--- src/rtl/mips_pkg.sv ---
// ---------------------------------------------------------------------------
// Module : mips_pkg
// Brief  : Shared MIPS datapath definitions: word width, divider state
//          encoding and the divide-by-zero quotient constant.
// Rev    : 1.0 - initial release
// ---------------------------------------------------------------------------
`default_nettype none

package mips_pkg;

  localparam int WORD_W = 32;

  // Divider control states
  typedef enum logic [1:0] {
    DIV_IDLE = 2'd0,
    DIV_RUN  = 2'd1,
    DIV_DONE = 2'd2
  } div_state_e;

  // Quotient reported when the divisor is zero (all ones, as a MIPS core would see)
  localparam logic [WORD_W-1:0] DIV_ZERO_QUOT = {WORD_W{1'b1}};

endpackage : mips_pkg

`default_nettype wire

--- src/rtl/mips_divu_step.sv ---
// ---------------------------------------------------------------------------
// Module : mips_divu_step
// Brief  : One combinational restoring-division step. Shifts {R,Q} left by
//          one, trial-subtracts the divisor and produces the new quotient bit.
// Rev    : 1.0 - initial release
// ---------------------------------------------------------------------------
`default_nettype none

module mips_divu_step
  import mips_pkg::*;
#(
  parameter int WIDTH = WORD_W
) (
  input  logic [WIDTH-1:0] rem_i,
  input  logic [WIDTH-1:0] quo_i,
  input  logic [WIDTH-1:0] divisor_i,
  output logic [WIDTH-1:0] rem_o,
  output logic [WIDTH-1:0] quo_o
);

  // R < divisor always holds, so the shifted remainder is below 2*divisor and
  // a WIDTH+1-bit difference is enough: bit WIDTH is the borrow.
  logic [WIDTH:0] rem_sh;
  logic [WIDTH:0] trial;

  // Restoring step: keep the difference only when it did not borrow
  always_comb begin
    rem_sh = {rem_i, quo_i[WIDTH-1]};
    trial  = rem_sh - {1'b0, divisor_i};
    if (!trial[WIDTH]) begin
      rem_o = trial[WIDTH-1:0];
      quo_o = {quo_i[WIDTH-2:0], 1'b1};
    end else begin
      rem_o = rem_sh[WIDTH-1:0];
      quo_o = {quo_i[WIDTH-2:0], 1'b0};
    end
  end

endmodule : mips_divu_step

`default_nettype wire

--- src/rtl/mips_divu.sv ---
// ---------------------------------------------------------------------------
// Module : mips_divu
// Brief  : Multi-cycle unsigned restoring divider (divu). One quotient bit per
//          clock under a start/busy/done handshake; quotient feeds LO and
//          remainder feeds HI.
// Rev    : 1.0 - initial release
// ---------------------------------------------------------------------------
`default_nettype none

module mips_divu
  import mips_pkg::*;
#(
  parameter int WIDTH = WORD_W
) (
  input  logic             clk,
  input  logic             rst_n,
  input  logic             start,
  input  logic [WIDTH-1:0] dividend,
  input  logic [WIDTH-1:0] divisor,
  output logic             busy,
  output logic             done,
  output logic [WIDTH-1:0] quotient,
  output logic [WIDTH-1:0] remainder,
  output logic             div_by_zero
);

  localparam int              CNT_W    = $clog2(WIDTH);
  localparam logic [CNT_W-1:0] CNT_LAST = CNT_W'(WIDTH - 1);

  div_state_e       state_q, state_d;
  logic [CNT_W-1:0] count_q, count_d;
  logic [WIDTH-1:0] work_r_q, work_r_d;   // partial remainder
  logic [WIDTH-1:0] work_q_q, work_q_d;   // dividend shifting into quotient
  logic [WIDTH-1:0] dsor_q, dsor_d;       // divisor captured at accept
  logic [WIDTH-1:0] quot_q, quot_d;
  logic [WIDTH-1:0] rem_q, rem_d;
  logic             dbz_q, dbz_d;
  logic             done_q, done_d;
  logic             busy_q, busy_d;

  logic [WIDTH-1:0] step_rem;
  logic [WIDTH-1:0] step_quo;

  mips_divu_step #(
    .WIDTH (WIDTH)
  ) u_step (
    .rem_i     (work_r_q),
    .quo_i     (work_q_q),
    .divisor_i (dsor_q),
    .rem_o     (step_rem),
    .quo_o     (step_quo)
  );

  // Next-state logic: accept in IDLE/DONE, iterate in RUN, publish on the last step
  always_comb begin
    state_d  = state_q;
    count_d  = count_q;
    work_r_d = work_r_q;
    work_q_d = work_q_q;
    dsor_d   = dsor_q;
    quot_d   = quot_q;
    rem_d    = rem_q;
    dbz_d    = dbz_q;
    done_d   = 1'b0;

    case (state_q)
      DIV_IDLE, DIV_DONE: begin
        state_d = DIV_IDLE;
        if (start) begin
          if (divisor == '0) begin
            // No iteration needed: results are fixed by the operands
            quot_d  = DIV_ZERO_QUOT[WIDTH-1:0];
            rem_d   = dividend;
            dbz_d   = 1'b1;
            done_d  = 1'b1;
            state_d = DIV_DONE;
          end else begin
            work_q_d = dividend;
            work_r_d = '0;
            dsor_d   = divisor;
            count_d  = '0;
            dbz_d    = 1'b0;
            state_d  = DIV_RUN;
          end
        end
      end

      DIV_RUN: begin
        work_r_d = step_rem;
        work_q_d = step_quo;
        count_d  = count_q + 1'b1;
        if (count_q == CNT_LAST) begin
          quot_d  = step_quo;
          rem_d   = step_rem;
          done_d  = 1'b1;
          state_d = DIV_DONE;
        end
      end

      default: state_d = DIV_IDLE;
    endcase

    busy_d = (state_d == DIV_RUN);
  end

  // State, working and output registers; reset discards any operation in flight
  always_ff @(posedge clk or negedge rst_n) begin
    if (!rst_n) begin
      state_q  <= DIV_IDLE;
      count_q  <= '0;
      work_r_q <= '0;
      work_q_q <= '0;
      dsor_q   <= '0;
      quot_q   <= '0;
      rem_q    <= '0;
      dbz_q    <= 1'b0;
      done_q   <= 1'b0;
      busy_q   <= 1'b0;
    end else begin
      state_q  <= state_d;
      count_q  <= count_d;
      work_r_q <= work_r_d;
      work_q_q <= work_q_d;
      dsor_q   <= dsor_d;
      quot_q   <= quot_d;
      rem_q    <= rem_d;
      dbz_q    <= dbz_d;
      done_q   <= done_d;
      busy_q   <= busy_d;
    end
  end

  assign busy        = busy_q;
  assign done        = done_q;
  assign quotient    = quot_q;
  assign remainder   = rem_q;
  assign div_by_zero = dbz_q;

endmodule : mips_divu

`default_nettype wire

--- config.mk ---
export PLATFORM = ihp-sg13g2
export DESIGN_NAME = mips_divu
export DESIGN_NICKNAME = d
export VERILOG_FILES = /design/src/rtl/mips_pkg.sv /design/src/rtl/mips_divu_step.sv /design/src/rtl/mips_divu.sv
export SDC_FILE = /design/constraint.sdc
export NUM_CORES = 1
export LEC_CHECK = 0
export BUFFER_PORTS_ARGS = -buffer_cell sg13g2_buf_2
export CORE_ASPECT_RATIO = 1.2
export CORE_MARGIN = 25
export CORE_UTILIZATION = 59
export CTS_CLUSTER_DIAMETER = 80
export DETAILED_ROUTE_END_ITERATION = 16
export GPL_ROUTABILITY_DRIVEN = 0
export PLACE_DENSITY = 0.83
export SLEW_MARGIN = 40
export SYNTH_ARGS = -nofsm -noshare
export SYNTH_HDL_FRONTEND = slang
export SYNTH_SLANG_ARGS = --single-unit
--- constraint.sdc ---
create_clock -name clk -period 3.2 [get_ports clk]
set_clock_uncertainty 0.1 [all_clocks]
set_input_delay 0.48 -clock clk [delete_from_list [all_inputs] [get_ports clk]]
set_output_delay 0.48 -clock clk [all_outputs]
set_load 0.01 [all_outputs]
==> results of run 1 <==
-- logic make-up (layout without fill, tap and decap cells) --
| group | count (synthesis) | in the layout | share of synthesized area |
|---|---|---|---|
| AOI/OAI and AO/OA | 307 | 307 | 0.173 |
| muxes | 35 | 35 | 0.0367 |
| xor gates and xnor gates | 56 | 56 | 0.0468 |
| and+or+nand+nor | 387 | 387 | 0.206 |
| buffers and inverters | 134 | 336 | 0.0636 |
| DFF | 168 | 168 | 0.474 |
-- report_power, final --
group | total [mW] | switching, mW | internal, mW
Clock | 2.19 | 0.698 | 1.49
Combinational | 4.50 | 2.62 | 1.88
Sequential | 4.67 | 0.553 | 4.12
Total | 11.4 | 3.87 | 7.49
-- cell type report --
class	count	area [sq um]
clock buffer	49	1500
clock inverter	8	43.5
fill	1329	8870
inverter	36	196
multi-input combinational	785	8030
sequential	168	8230
timing repair buffer	243	2020
-- cell usage in the layout (no fill, tap or decap), types with 16 or more instances in the layout --
cell,n
sg13g2_dfrbpq_1,168
sg13g2_buf_2,135
sg13g2_o21ai_1,132
sg13g2_a21oi_1,121
sg13g2_buf_1,107
sg13g2_nor2_1,103
sg13g2_nand2b_1,66
sg13g2_nand2_1,50
sg13g2_nand3_1,46
sg13g2_inv_1,44
sg13g2_xnor2_1,43
sg13g2_mux2_1,34
sg13g2_buf_8,33
sg13g2_a21o_1,32
sg13g2_nor2b_1,19
sg13g2_nor3_2,18
sg13g2_a221oi_1,16
sg13g2_buf_16,16
-- path summary, 6_finish.rpt --
kind / startpoint / endpoint / slack, ns / depth (start not counted)
min in group asynchronous: rst_n / work_q_q[10] / 0.44 / 2
worst min register to register: remainder[31] / remainder[31] / 0.19 / 2
worst max-delay path: work_r_q[7] / remainder[12] / 0.20 / 14
worst max register to register: work_r_q[7] / remainder[12] / 0.20 / 14
worst min-delay path: remainder[31] / remainder[31] / 0.19 / 2
max in group asynchronous: rst_n / work_r_q[20] / 1.94 / 4
-- per-layer routing --
metal	vias to the layer above	GRT usage	part of all wire
Metal1	4272	-	-
Metal2	3931	0.253	0.52
Metal3	241	0.152	0.44
Metal5	-	0	0.00049
Metal4	2	0.00255	0.038
-- flip-flops by register name (all words and copies together) (netlist names) --
register and cells:
remainder 32, count_q 5, work_r_q 32, work_q_q 32, div_by_zero 1, dsor_q 32, done 1, quotient 32
busy 1
-- stage by stage --
stage	instances	util
floorplan	1087	-
global placement	1232	0.639
detailed placement	1232	0.639
CTS	1289	0.693
global route	1289	0.693
finish	1289	0.693
-- worst max-delay path, stage by stage (launching register included) --
cell             delay [ns]
sg13g2_dfrbpq_1        0.22
sg13g2_nor2b_1         0.12
sg13g2_o21ai_1         0.09
sg13g2_a22oi_1         0.07
sg13g2_nor3_1          0.28
sg13g2_a21oi_2         0.20
sg13g2_a221oi_1        0.38
sg13g2_or4_2           0.23
sg13g2_nand4_1         0.11
sg13g2_buf_1           0.21
sg13g2_buf_1           0.24
sg13g2_nor4_2          0.20
sg13g2_xnor2_1         0.18
sg13g2_a21oi_1         0.11
sg13g2_a21o_1          0.12
==> out/qor.yml, run 1 <==
clk_transition_reported_paths_ns: 0.03
via_count: 8446
synth_top_cell_area_share: 0.474
synthTopCellsByArea: "sg13g2_dfrbpq_1 47%, sg13g2_o21ai_1 6.9%, sg13g2_a21oi_1 6.3%"
cts_tree: "built"
max_slew.worst_pin.slew_ns: 0.426
vdd.ir_drop.worst_v: 0.0151
violations: "fanout limit"
clock_h_tree_levels: 5
clock.fmax_mhz: 334
tritoncts.num_buffers: 49
grt_pass1_vias: 8349
setup_repair_after_global_routing_missed_its_margin: "no"
netlist.top_cell.by_area: "sg13g2_dfrbpq_1"
maxCapViolCount: 0
worst_slew_margin_rel: 0.830
cts.repair.resized: 0
drt_drc: 0
cts_num_sinks: 168
timing.final.ws_setup_ns: 0.204
io-pin-count: 134
cp_data_arrival_time_ns: 3.15
core_sq_um: 28900
design.die.area_sq_um: 49200
worstHoldPathType: "register to register"
finalWorstPathRequiredPeriod_ns: 3.00
setup.worst_path.end_class: "register"
synth_common_cells: "168 x sg13g2_dfrbpq_1, 132 x sg13g2_o21ai_1, 121 x sg13g2_a21oi_1"
ratio_of_cells_with_drive_above_1_in_the_final_layout: 0.168
yosys_register_bits: 168
n_antenna_cell: 0
maximum_fanout_encountered_on_the_critical_timing_path: 8
synthesis.nets: 1154
power_leakage_nw: 698
outcome: "finished with violations"
cp.required_ns: 3.36
syn_area_sq_um: 17400
final_count_of_negative_setup_slack_endpoints: 0
synth_most_common_cell: "sg13g2_dfrbpq_1"
detailedRoute.firstPassIterationCount: 5
die_height_um: 238
routed_wire_length_per_instance_um: 28.6
clock_latency_ns: 0.37
startpoint_type: "register"
timing.setup.tns_ns: 0
root_buffer: "sg13g2_buf_8"
grt_first_pass_wirelength_um: 56800
maxSlewViolCount: 0
post_dp_cell_area_sq_um: 18500
place.detailed.hpwl_um: 28700
netlist-cell-type-count: 40
yosys_most_used_dff: "sg13g2_dfrbpq_1"
antenna_left: 0
final_nets: 1350
synth.avg_cell_area_sq_um: 16.0
cts.hold.buffers_added: 0
hold_slack_final_ns: 0.187
detail_route.wirelength_um: 36900
detailedRoute.firstIterationViolations: 638
path_class: "register to register"
seq_area_frac_synth: 0.474
drt-metal2-wl_um: 19300
final_hold_violations: 0
yosys_warn_count: 1
final_design_area_no_fill_sq_um: 20000
tap-cell-count: 0
globalRouteOverflowTotal: 0
drv_fanout: 1
metal3_length_um: 16100
numPortBuffers: 133
metal4WireLength_um: 1410
power_density_nw_per_um2: 567
postCtsSetupRepairBufs: 0
place_worst_setup_slack_ns: 0.261
flow.area_growth_from_synthesis_pct: 15.3
grt_start_max_net_pins: 17
placementRows: 49
grt_util_all_layers: 0.0996
syn-instance-count: 1087
finalCritPeriodShare: 0.936
totalPowerFinal_mw: 11.4
clock_path_buffers: 3
initial_core_util: 0.601
routed_via_density: 6.55
initial_antenna_violation_count: 0
die_w_um: 207
No activity file was read; power rests on OpenSTA's default activity.
==> run 2, diff against run 1 <==
- CORE_UTILIZATION: 59 -> 60
- CTS_CLUSTER_DIAMETER: 80 -> not set
- PLACE_DENSITY: 0.83 -> 0.84
- SYNTH_HIERARCHICAL: not set -> 1
==> out/qor.yml, run 2 <==
outcome: "finished with violations"
violations: "fanout limit"
seq_area_frac_synth: 0.427
yosys_register_bits: 168
flow.area_growth_from_synthesis_pct: 13.1
final_cell_mix: "168 x sg13g2_dfrbpq_1, 159 x sg13g2_nor2_1, 152 x sg13g2_buf_1"
worstHoldPathType: "register to register"
clock_h_tree_levels: 5
ratio_of_cells_with_drive_above_1_in_the_final_layout: 0.146
die_height_um: 246
crit_chain: "nand2b_2 -> a221oi_1 -> nor3_2 -> a221oi_1 -> o21ai_1 -> nand2_2 -> a221oi_1 -> o21ai_1 -> nand3_1 -> xor2_1 -> inv_4 -> buf_1 -> nand2_2 -> xnor2_1 -> nand2_1 -> nor4_1 -> or4_1"
maximum_fanout_encountered_on_the_critical_timing_path: 8
n_antenna_cell: 0
maxSlewViolCount: 0
routed_wire_length_per_instance_um: 27.1
via_count: 9744
drt_drc: 0
grt_first_pass_wirelength_um: 62600
cp_data_arrival_time_ns: 3.01
final_nets: 1550
postCtsSetupRepairBufs: 0
crit_path_max_incr_delay_ns: 0.29
routed_via_density: 6.54
netlist.top_cell.by_area: "sg13g2_dfrbpq_1"
path_class: "register to register"
initial_antenna_violation_count: 0
netlist-cell-type-count: 36
clock_latency_ns: 0.37
cp.buffers_inverters: 2
final_hold_violations: 0
detail_route.wirelength_um: 40300
synth_top_cell_area_share: 0.427
clock.fmax_mhz: 349
post_dp_cell_area_sq_um: 20300
syn-instance-count: 1285
tap-cell-count: 0
totalPowerFinal_mw: 10.9
max_slew.worst_pin.slew_ns: 0.484
die_w_um: 214
yosys_most_used_dff: "sg13g2_dfrbpq_1"
cts.hold.buffers_added: 0
cts_tree: "built"
synth.avg_cell_area_sq_um: 15.0
clk_transition_reported_paths_ns: 0.03
detailedRoute.firstPassIterationCount: 4
cts_num_sinks: 168
timing.setup.tns_ns: 0
root_buffer: "sg13g2_buf_8"
synthTopCellsByArea: "sg13g2_dfrbpq_1 43%, sg13g2_nor2_1 6.0%, sg13g2_o21ai_1 5.2%"
antenna_left: 0
critical-path-top-cell-by-count: "sg13g2_a221oi_1"
finalWorstPathRequiredPeriod_ns: 2.86
synth_common_cells: "168 x sg13g2_dfrbpq_1, 159 x sg13g2_nor2_1, 110 x sg13g2_o21ai_1"
cts.repair.resized: 0
hold_slack_final_ns: 0.203
place_worst_setup_slack_ns: 0.392
numPortBuffers: 133
power_leakage_nw: 755
dpl.cell_count: 1432
place.detailed.hpwl_um: 32000
clock_path_buffers: 3
yosys_warn_count: 4
startpoint_type: "register"
synth_most_common_cell: "sg13g2_dfrbpq_1"
io-pin-count: 134
final_count_of_negative_setup_slack_endpoints: 0
cp.required_ns: 3.35
path_delay_family: "compound AO/OA/AOI/OAI gates"
initial_core_util: 0.613
vdd.ir_drop.worst_v: 0.0132
final_design_area_no_fill_sq_um: 21800
layout.cells.most_common: "sg13g2_dfrbpq_1"
grt_pass1_vias: 9419
setup.worst_path.end_class: "register"
timing.final.ws_setup_ns: 0.336
grt_start_max_net_pins: 17
globalRouteOverflowTotal: 0
syn_area_sq_um: 19300
tritoncts.num_buffers: 49
detailedRoute.firstIterationViolations: 859
grt_util_all_layers: 0.101
finalCritPeriodShare: 0.895
timing.critical_path.slowest_stage_cell: "sg13g2_o21ai_1"
stdcell_count: 1489
power_density_nw_per_um2: 498
design.die.area_sq_um: 52600
core_sq_um: 31500
maxCapViolCount: 0
synthesis.nets: 1352
worst_slew_margin_rel: 0.807
final_core_util: 0.693
placementRows: 51
setup_repair_after_global_routing_missed_its_margin: "no"
drv_fanout: 1
==> run 2: cell types whose count changed after synthesis, sizes merged, moves of 27 or more <==
cell and delta:
nand2 +74, a21oi -69, nor2 +55, buf +43
nand2b -42, a22oi +39, inv +35, or4 +32
and3 +27, nor4 +27
==> run 2: report_power, final <==
group	total, mW	internal, mW	switching [mW]
clock	2.18	1.49	0.690
sequential	4.42	3.90	0.524
combinational	4.26	1.77	2.49
==> run 2: layer usage <==
metal   up-vias  GRT usage  wire length, um
Metal1     4975          -                -
Metal2     4399      0.260            21000
Metal3      370      0.151            17400
Metal4        0    0.00263             1960
Metal5        -          0                0
==> run 2: kinds of logic after synthesis <==
kind of cell / after synthesis / synth area share
buffers and inverters: 212 / 0.0911
AO/OA/AOI/OAI: 254 / 0.136
multiplexers: 35 / 0.0329
XOR/XNOR: 62 / 0.0467
AND/OR/NAND/NOR: 554 / 0.266
flip-flops: 168 / 0.427
==> run 2: final timing paths <==
path                       slack (ns)           end    startpoint  depth (start not counted)
min in group asynchronous        0.49  work_r_q[24]         rst_n                          2
min reg2reg                      0.20  work_r_q[30]  work_r_q[30]                          2
max                              0.34  remainder[4]    dsor_q[10]                         17
min                              0.20  work_r_q[30]  work_r_q[30]                          2
max reg2reg                      0.34  remainder[4]    dsor_q[10]                         17
max in group asynchronous        1.94  work_q_q[27]         rst_n                          4
==> run 2: tightest hold or removal path: stages (launching register included) <==
cell	delay, ns
sg13g2_dfrbpq_1	0.18
sg13g2_nand2_1	0.04
sg13g2_o21ai_1	0.05
==> run 2: area by class of cell <==
class,count,area (sq um)
repair buffers,288,2340
fillers,1444,9660
inverters,71,392
clock buffers,49,1500
multi-input cells,905,9300
flip-flops and latches,168,8230
clock inverters,8,43.5
